`config.mk`:
```
export PLATFORM = ihp-sg13g2
export DESIGN_NAME = demux_1to2_32bit_reg
export DESIGN_NICKNAME = d
export VERILOG_FILES = /design/src/rtl/demux_1to2_32bit_reg.sv
export SDC_FILE = /design/constraint.sdc
export NUM_CORES = 1
export LEC_CHECK = 0
export BUFFER_PORTS_ARGS = -buffer_cell sg13g2_buf_2
export CAP_MARGIN = 20
export CORE_ASPECT_RATIO = 0.75
export CORE_UTILIZATION = 51
export CTS_BUF_LIST = sg13g2_buf_8
export DETAILED_ROUTE_END_ITERATION = 10
export GPL_TIMING_DRIVEN = 0
export PLACE_DENSITY_LB_ADDON = 0.05
export SYNTH_ARGS = -nofsm -noshare
export SYNTH_HDL_FRONTEND = slang
export SYNTH_SLANG_ARGS = --single-unit
```
`constraint.sdc`:
```
create_clock -name clk -period 2 [get_ports clk]
set_clock_uncertainty 0.15 [all_clocks]
set_input_delay 0.2 -clock clk [delete_from_list [all_inputs] [get_ports clk]]
set_output_delay 0.2 -clock clk [all_outputs]
set_load 0.02 [all_outputs]
```
`src/rtl/demux_1to2_32bit_reg.sv`:
```
`default_nettype none
// ============================================================================
// Module   : demux_1to2_32bit_reg
// Purpose  : Registered 1-to-2 demultiplexer with valid/ready handshakes.
//            One input word is steered to port A (in_sel=0) or port B
//            (in_sel=1). Each port has a one-entry holding register that
//            keeps its word until the consumer accepts it, so the two sinks
//            can stall independently without blocking each other.
// Revision : 1.0 - initial release
// ----------------------------------------------------------------------------
// Parameters:
//   WIDTH        data width of the input and both outputs (default 32)
// Ports:
//   clk          rising-edge clock
//   rst          asynchronous active-high reset
//   in_data      word to route
//   in_sel       destination: 0 = port A, 1 = port B
//   in_valid     in_data/in_sel valid
//   in_ready     demux accepts the input this cycle
//   out_a_data   port A held word
//   out_a_valid  port A register full
//   out_a_ready  port A consumer accepts
//   out_b_data   port B held word
//   out_b_valid  port B register full
//   out_b_ready  port B consumer accepts
//   cnt_a/cnt_b  (DEMUX_COUNT_EN only) 16-bit wrapping counts of completed
//                output transfers on each port
// Build option:
//   DEMUX_COUNT_EN  define to add the cnt_a/cnt_b transfer counters
// ============================================================================
module demux_1to2_32bit_reg #(
  parameter int WIDTH = 32
) (
  input  logic             clk,
  input  logic             rst,
  input  logic [WIDTH-1:0] in_data,
  input  logic             in_sel,
  input  logic             in_valid,
  output logic             in_ready,
  output logic [WIDTH-1:0] out_a_data,
  output logic             out_a_valid,
  input  logic             out_a_ready,
  output logic [WIDTH-1:0] out_b_data,
  output logic             out_b_valid,
  input  logic             out_b_ready
`ifdef DEMUX_COUNT_EN
  ,
  output logic [15:0]      cnt_a,
  output logic [15:0]      cnt_b
`endif
);

  logic [WIDTH-1:0] r_a_data;
  logic             r_a_valid;
  logic [WIDTH-1:0] r_b_data;
  logic             r_b_valid;

  logic w_a_take;
  logic w_b_take;
  logic w_load_a;
  logic w_load_b;
  logic w_drain_a;
  logic w_drain_b;

  // A port can take a word when empty, or when full and being drained in
  // this same cycle (drain-and-refill keeps one word per cycle, no bubble).
  assign w_a_take = ~r_a_valid | out_a_ready;
  assign w_b_take = ~r_b_valid | out_b_ready;

  // Only the selected port's state matters; in_valid is deliberately not
  // part of in_ready so the handshake has no valid->ready loop.
  assign in_ready = in_sel ? w_b_take : w_a_take;

  assign w_load_a  = in_valid & in_ready & ~in_sel;
  assign w_load_b  = in_valid & in_ready &  in_sel;
  assign w_drain_a = r_a_valid & out_a_ready;
  assign w_drain_b = r_b_valid & out_b_ready;

  // Port A holding register. Data is only written on load, so the last word
  // is retained after a drain.
  always_ff @(posedge clk or posedge rst) begin
    if (rst) begin
      r_a_valid <= 1'b0;
      r_a_data  <= '0;
    end else if (w_load_a) begin
      r_a_valid <= 1'b1;
      r_a_data  <= in_data;
    end else if (w_drain_a) begin
      r_a_valid <= 1'b0;
    end
  end

  // Port B holding register.
  always_ff @(posedge clk or posedge rst) begin
    if (rst) begin
      r_b_valid <= 1'b0;
      r_b_data  <= '0;
    end else if (w_load_b) begin
      r_b_valid <= 1'b1;
      r_b_data  <= in_data;
    end else if (w_drain_b) begin
      r_b_valid <= 1'b0;
    end
  end

  assign out_a_data  = r_a_data;
  assign out_a_valid = r_a_valid;
  assign out_b_data  = r_b_data;
  assign out_b_valid = r_b_valid;

`ifdef DEMUX_COUNT_EN
  logic [15:0] r_cnt_a;
  logic [15:0] r_cnt_b;

  // Free-running transfer counters; natural 16-bit overflow gives the wrap.
  always_ff @(posedge clk or posedge rst) begin
    if (rst) begin
      r_cnt_a <= 16'h0000;
      r_cnt_b <= 16'h0000;
    end else begin
      if (w_drain_a) begin
        r_cnt_a <= r_cnt_a + 16'h0001;
      end
      if (w_drain_b) begin
        r_cnt_b <= r_cnt_b + 16'h0001;
      end
    end
  end

  assign cnt_a = r_cnt_a;
  assign cnt_b = r_cnt_b;
`endif

endmodule
`default_nettype wire

```
==> results of run 1 <==
critical path, delay by kind of cell (launching register included):
| kind | cells | cell delay (ns) |
|---|---|---|
| buf+inv | 2 | 0.36 |
| flops | 1 | 0.17 |
| simple gates | 2 | 0.28 |
| mux | 1 | 0.23 |
stage by stage:
stage / hold WS [ns] / setup TNS (ns) / cell area (sq um) / power, mW / worst slack (ns)
6_report: 0.0228 / 0 / 6290 / 3.71 / 0.682
5_1_grt: 0.000921 / 0 / 6290 / 3.85 / 0.611
4_1_cts: 0.00952 / 0 / 6270 / 3.74 / 0.659
3_5_place_dp: 0.145 / 0 / 5800 / 2.72 / 0.594
3_3_place_gp: 0.139 / -10.85 / 5680 / 2.71 / -0.174
2_1_floorplan: 0.158 / 0 / 4740 / 2.46 / 0.288
state kept, by name, summed over array words and instances, names as in the netlist:
signal,count
out_b_data,32
out_b_valid,1
out_a_data,32
out_a_valid,1
cells in the mapped netlist:
cell / count
nand2_1: 1
mux2_2: 2
nor2b_2: 2
nor2_2: 1
nand2_2: 1
dfrbpq_1: 66
inv_1: 1
buf_8: 4
mux2_1: 62
nand2b_2: 1
a21oi_1: 1
nand2b_1: 2
buf_16: 3
nor2_1: 1
cell type report:
type / instances / area (sq um) / share of cell area, %
Timing Repair Buffer: 121 / 1080 / 17.1
Clock inverter: 14 / 76.2 / 1.21
Clock buffer: 17 / 401 / 6.37
Buffer: 7 / 230 / 3.66
Inverter: 1 / 5.44 / 0.0865
Sequential cell: 66 / 3230 / 51.4
Multi-Input combinational cell: 74 / 1270 / 20.2
power by group through the flow:
stage                     sequential [mW]  combinational (mW)  clock [mW]
after global routing                 2.15               0.612        1.09
after floorplan                      2.27               0.192           0
final                                2.13               0.572        1.01
after global placement               2.14               0.567           0
after CTS                            2.13               0.582        1.03
after detailed placement             2.14               0.581           0
worst paths after layout:
kind                             endpoint   startpoint  slack, ns  cells past startpoint
max                         out_b_data[5]  out_b_valid       0.68                      5
min                        out_b_data[21]  in_data[21]       0.02                      2
max reg2reg                 out_b_data[5]  out_b_valid       0.68                      5
min reg2reg                   out_a_valid  out_a_valid       0.15                      2
max in group asynchronous   out_a_data[8]          rst       0.88                      5
min in group asynchronous  out_b_data[24]          rst       0.17                      3
logic make-up (layout without fill, tap and decap cells):
logic type	Yosys count	in the layout
AOI/OAI and AO/OA	1	1
and+or+nand+nor	9	9
DFF	66	66
buffers and inverters	8	160
muxes	64	64
per-layer routing:
layer   track usage [%]  vias up
Metal5                0        -
Metal4                0        0
Metal3             12.3        0
Metal2             18.5      739
Metal1                -      868
==> results_dict.tcl, run 1 <==
set metrics [dict create \
    outcome "finished with violations" \
    violations "fanout limit" \
    start_kind "flip-flop" \
    postCtsSetupRepairBufs 0 \
    vdd_drop_max_v 0.00531 \
    synth_compound_gate_area_share_pct 0.191 \
    maxSlewHeadroom_pct 89.8 \
    syn_avg_cell_area_sq_um 32.0 \
    fanout_violations 1 \
    first_iter_violations 55 \
    areaGrowthSynthToFinish_pct 32.8 \
    setup-violations-final 0 \
    die_h_um 118 \
    grt_pass1_wl_mm 13.5 \
    pwr-share-clk_pct 27.2 \
    combPwrFrac_pct 15.4 \
    cts.sinks 66 \
    highest_layer "Metal3" \
    yosys_register_bits 66 \
    final_hold_viol_count 0 \
    yosys_warnings 1 \
    metal4WireLength_um 0 \
    synth_largest_area_cell "dfrbpq_1" \
    rsz0062_at_grt "false" \
    crit_chain "nor2b_2 > nor2_2 > buf_8 > buf_1 > mux2_1" \
    fin_crit_ns 1.32 \
    numCtsBuffers 17 \
    cp.arrival_ns 1.27 \
    cts_hold_buffers 0 \
    dp_hpwl_mm 7.09 \
    tightest_slew_ns 0.256 \
    cts.clk_slew.worst_paths_ns 0.03 \
    diodes 0 \
    wl_metal3_mm 4.28 \
    dr.pass1.iters 4 \
    yosysTopAreaCellShare_pct 68.2 \
    endpoint_kind "flip-flop" \
    overflow 0 \
    n_tap_cell 0 \
    slew_viol_final 0 \
    fin_crit_sh_pct 65.9 \
    synth_xor_area_share_pct 0 \
    die_area_sq_mm 0.0173 \
    synth_cells 148 \
    antenna_found_initial 0 \
    chipWidth_um 146 \
    clock_latency_ns 0.22 \
    cp.required_ns 1.95 \
    yosys.area_share.simple_pct 1.99 \
    syn_nets 186 \
    cts_resized 0 \
    portBuffers 104 \
    synthMuxAreaShare_pct 24.6 \
    critPathKind "flip-flop to flip-flop" \
    pwr-share-seq_pct 57.4 \
    grt_pass1_vias 1843 \
    final.fill_count 389 \
    hold_path_class "primary input to flip-flop" \
    finalWirelength_mm 9.04 \
    fp.coreArea_sq_mm 0.00880 \
    fin_nets 326 \
    wl_per_cell_um 30.1 \
    place.gp.congestion 0.552 \
    swShare_pct 19.7 \
    wl_metal2_mm 4.76 \
    seq_area_frac_synth_pct 68.2 \
    vias 1607 \
    postLayoutCoreUtil_pct 71.5 \
    mostFrequentLayoutCells "buf_2 (104), dfrbpq_1 (66), mux2_1 (62)" \
    drv_cap 0 \
    syn_area_sq_mm 0.00474 \
    drive_above_1_share_pct 45.0 \
    cp_slowest_cell "mux2_1" \
    switchingPower_mw 0.730 \
    instances_no_fill 300 \
    h-tree-depth 4 \
    synthTopCellsByArea "dfrbpq_1 (68%), mux2_1 (24%), buf_16 (2.9%), buf_8 (2.0%), mux2_2 (0.84%)" \
    cts-root-buf "buf_8" \
    p_per_area_mw_per_mm2 590 \
    cts_tree "built" \
    cts_buffer_depth 2 \
    ys_types 14 \
    grt_start_max_net_pins 17 \
    leakagePower_nw 209 \
    rows 21 \
    placed_cells 268 \
    grt_use_total_pct 7.49 \
    initial_core_util_pct 53.8 \
    mostFrequentLayoutCell "buf_2" \
    ios 105 \
    p_int_mw 2.98 \
    drtAntennaViolNets 0 \
    worst-path-max-fanout 8 \
    fmax_mhz 759 \
    drc 0 \
    synth_comb_area_leader "multiplexers" \
    slowest_delay_ns 0.23 \
    vias_per_cell 5.36 \
]
(Power assumes the default switching activity.)
==> run 2: changes to the inputs <==
--- a/config.mk
+++ b/config.mk
@@ -5,10 +5,11 @@
 export SDC_FILE = /design/constraint.sdc
 export NUM_CORES = 1
 export LEC_CHECK = 0
+export ABC_AREA = 1
 export BUFFER_PORTS_ARGS = -buffer_cell sg13g2_buf_2
 export CAP_MARGIN = 20
 export CORE_ASPECT_RATIO = 0.75
-export CORE_UTILIZATION = 51
+export CORE_UTILIZATION = 53
 export CTS_BUF_LIST = sg13g2_buf_8
 export DETAILED_ROUTE_END_ITERATION = 10
 export GPL_TIMING_DRIVEN = 0
==> constraint.sdc (replaced) <==
create_clock -name clk -period 1.3 [get_ports clk]
set_clock_uncertainty 0.15 [all_clocks]
set_input_delay 0.13 -clock clk [delete_from_list [all_inputs] [get_ports clk]]
set_output_delay 0.13 -clock clk [all_outputs]
set_load 0.02 [all_outputs]
==> results_dict.tcl, run 2 <==
set metrics [dict create \
    outcome "finished with violations" \
    violations "fanout limit" \
    dr.pass1.iters 5 \
    fmax_mhz 808 \
    synth_flop_cell "dfrbpq_1" \
    swShare_pct 21.9 \
    fin_nets 529 \
    final.fill_count 438 \
    yosys_warnings 1 \
    postLayoutCoreUtil_pct 76.6 \
    rows 23 \
    pwr-share-seq_pct 55.7 \
    diodes 0 \
    die_area_sq_mm 0.0192 \
    grt_pass1_vias 3082 \
    yosys.area_share.simple_pct 34.5 \
    finalWirelength_mm 13.6 \
    antenna_found_initial 0 \
    fin_crit_sh_pct 95.2 \
    r2r_cells 7 \
    hold_path_class "primary input to flip-flop" \
    vdd_drop_max_v 0.0131 \
    endpoint_kind "flip-flop" \
    drc 0 \
    cts-root-buf "buf_8" \
    synth_common_cells "nand2_2 (78), dfrbpq_1 (66), nand4_1 (64)" \
    mostFrequentLayoutCell "buf_2" \
    critPathTopFamily "buffers and inverters" \
    dp_hpwl_mm 10.2 \
    vias_per_cell 5.75 \
    drtAntennaViolNets 0 \
    whs_path_depth 4 \
    numCtsBuffers 17 \
    fanout_violations 1 \
    h-tree-depth 4 \
    switchingPower_mw 1.28 \
    tightest_slew_ns 0.248 \
    clock_latency_ns 0.22 \
    crit_chain "nand2_2 > buf_1 > buf_2 > buf_1 > buf_1 > nand4_1 > nand2_2" \
    maxSlewHeadroom_pct 90.1 \
    hold_ws_ns 0.0449 \
    overflow 0 \
    synthTopCellsByArea "dfrbpq_1 (57%), nand2_2 (15%), nand4_1 (12%), nand2_1 (6.9%), buf_8 (2.5%)" \
    syn_nets 335 \
    crit_top_cell "buf_1" \
    p_per_area_mw_per_mm2 736 \
    setup_tns_ns 0 \
    areaGrowthSynthToFinish_pct 39.7 \
    seq_area_frac_synth_pct 57.0 \
    grt_start_max_net_pins 17 \
    cts_buffer_depth 2 \
    yosysTopAreaCellShare_pct 57.0 \
    syn_avg_cell_area_sq_um 19.1 \
    min_from "in_valid" \
    start_kind "flip-flop" \
    mostFrequentLayoutCells "buf_2 (112), nand2_2 (78), dfrbpq_1 (66)" \
    grt_use_total_pct 9.71 \
    placedInstanceArea_sq_mm 0.00687 \
    cts_tree "built" \
    synth_xor_area_share_pct 0 \
    leakagePower_nw 222 \
    p_int_mw 4.55 \
    combPwrFrac_pct 17.0 \
    synth_most_common_cell "nand2_2" \
    synth_compound_gate_area_share_pct 0 \
    first_iter_violations 168 \
    path_depth 7 \
    cp.arrival_ns 1.19 \
    cp.required_ns 1.25 \
    final_hold_viol_count 0 \
    pwr-share-clk_pct 27.2 \
    rsz0062_at_grt "false" \
    drive_above_1_share_pct 43.5 \
    cts.sinks 66 \
    syn_area_sq_mm 0.00567 \
    critPathKind "flip-flop to flip-flop" \
    slowest_delay_ns 0.19 \
    synthMuxAreaShare_pct 0.320 \
    place.gp.congestion 0.503 \
    grt_pass1_wl_mm 20.9 \
    cp_slowest_cell "buf_1" \
    drv_cap 0 \
    fin_crit_ns 1.24 \
    vias 2891 \
    path_buf_inv 4 \
    cts.clk_slew.worst_paths_ns 0.03 \
    final_area_sq_mm 0.00793 \
    fin_total_pwr_mw 5.83 \
    chipWidth_um 154 \
    fp.coreArea_sq_mm 0.0103 \
    ios 105 \
    slew_viol_final 0 \
    yosys_register_bits 66 \
    setup-violations-final 0 \
    synth_comb_area_leader "simple AND/OR/NAND/NOR gates" \
    portBuffers 103 \
    n_tap_cell 0 \
    synth_cells 297 \
    wl_per_cell_um 27.0 \
    r2r-start "out_a_valid" \
    ys_types 13 \
    synth_largest_area_cell "dfrbpq_1" \
    worst-path-max-fanout 8 \
    die_h_um 125 \
    initial_core_util_pct 54.8 \
    crit_path_start "out_a_valid" \
]
==> run 2: worst reg2reg max path: cells and delay by family, from the launching register on <==
| kind | cells | stage delay [ns] |
|---|---|---|
| flops | 1 | 0.18 |
| buf+inv | 4 | 0.50 |
| simple gates | 3 | 0.28 |
==> run 2: power by group through the flow <==
stage | clock (mW) | combinational, mW | sequential [mW]
floorplan | 0 | 0.345 | 3.44
global placement | 0 | 0.893 | 3.26
detailed placement | 0 | 0.934 | 3.27
CTS | 1.60 | 1.00 | 3.25
global route | 1.68 | 1.07 | 3.27
finish | 1.59 | 0.994 | 3.25
==> run 2: timing repair <==
action / in CTS / in global routing
setup endpoints to repair: 1 / 2
hold buffers: 34 / 0
pin swaps: 1 / 0
hold endpoints to repair: 64 / 0
resized for setup: 1 / 2
cloned: 0 / 0
setup buffers: 2 / 0
==> run 2: metrics by stage <==
step / worst slack [ns] / std cells
2_1_floorplan: 0.241 / 297
3_3_place_gp: -0.0719 / 400
3_5_place_dp: -0.0884 / 436
4_1_cts: 0.0858 / 503
5_1_grt: 0.00138 / 503
6_report: 0.0618 / 503
==> run 2: per-layer routing <==
metal | vias to the layer above | global-route usage [%] | routed length (um)
Metal5 | - | 0 | 0
Metal4 | 0 | 0.0238 | 231
Metal3 | 60 | 15.7 | 6160
Metal2 | 1364 | 24.0 | 7170
Metal1 | 1467 | - | -
==> run 2: worst paths after layout <==
path                                   to  slack (ns)
hold / removal             out_a_data[14]        0.04
setup / recovery           out_a_data[28]        0.06
min in group asynchronous  out_a_data[18]        0.13
max in group asynchronous   out_a_data[2]        0.13
setup reg to reg           out_a_data[28]        0.06
hold reg to reg            out_b_data[16]        0.13
==> run 2: cells by family (layout without fill, tap and decap cells) <==
group | after synthesis | count (layout)
AND/OR/NAND/NOR | 198 | 198
flip-flops | 66 | 66
buffers and inverters | 32 | 238
multiplexers | 1 | 1
==> run 2: area by class of cell <==
type / instances / area, sq um / area share [%]
Sequential cell: 66 / 3230 / 40.8
Clock inverter: 14 / 76.2 / 0.962
Multi-Input combinational cell: 199 / 1970 / 24.9
Timing Repair Buffer: 175 / 1770 / 22.4
Buffer: 28 / 432 / 5.45
Clock buffer: 17 / 401 / 5.06
Inverter: 4 / 36.3 / 0.458
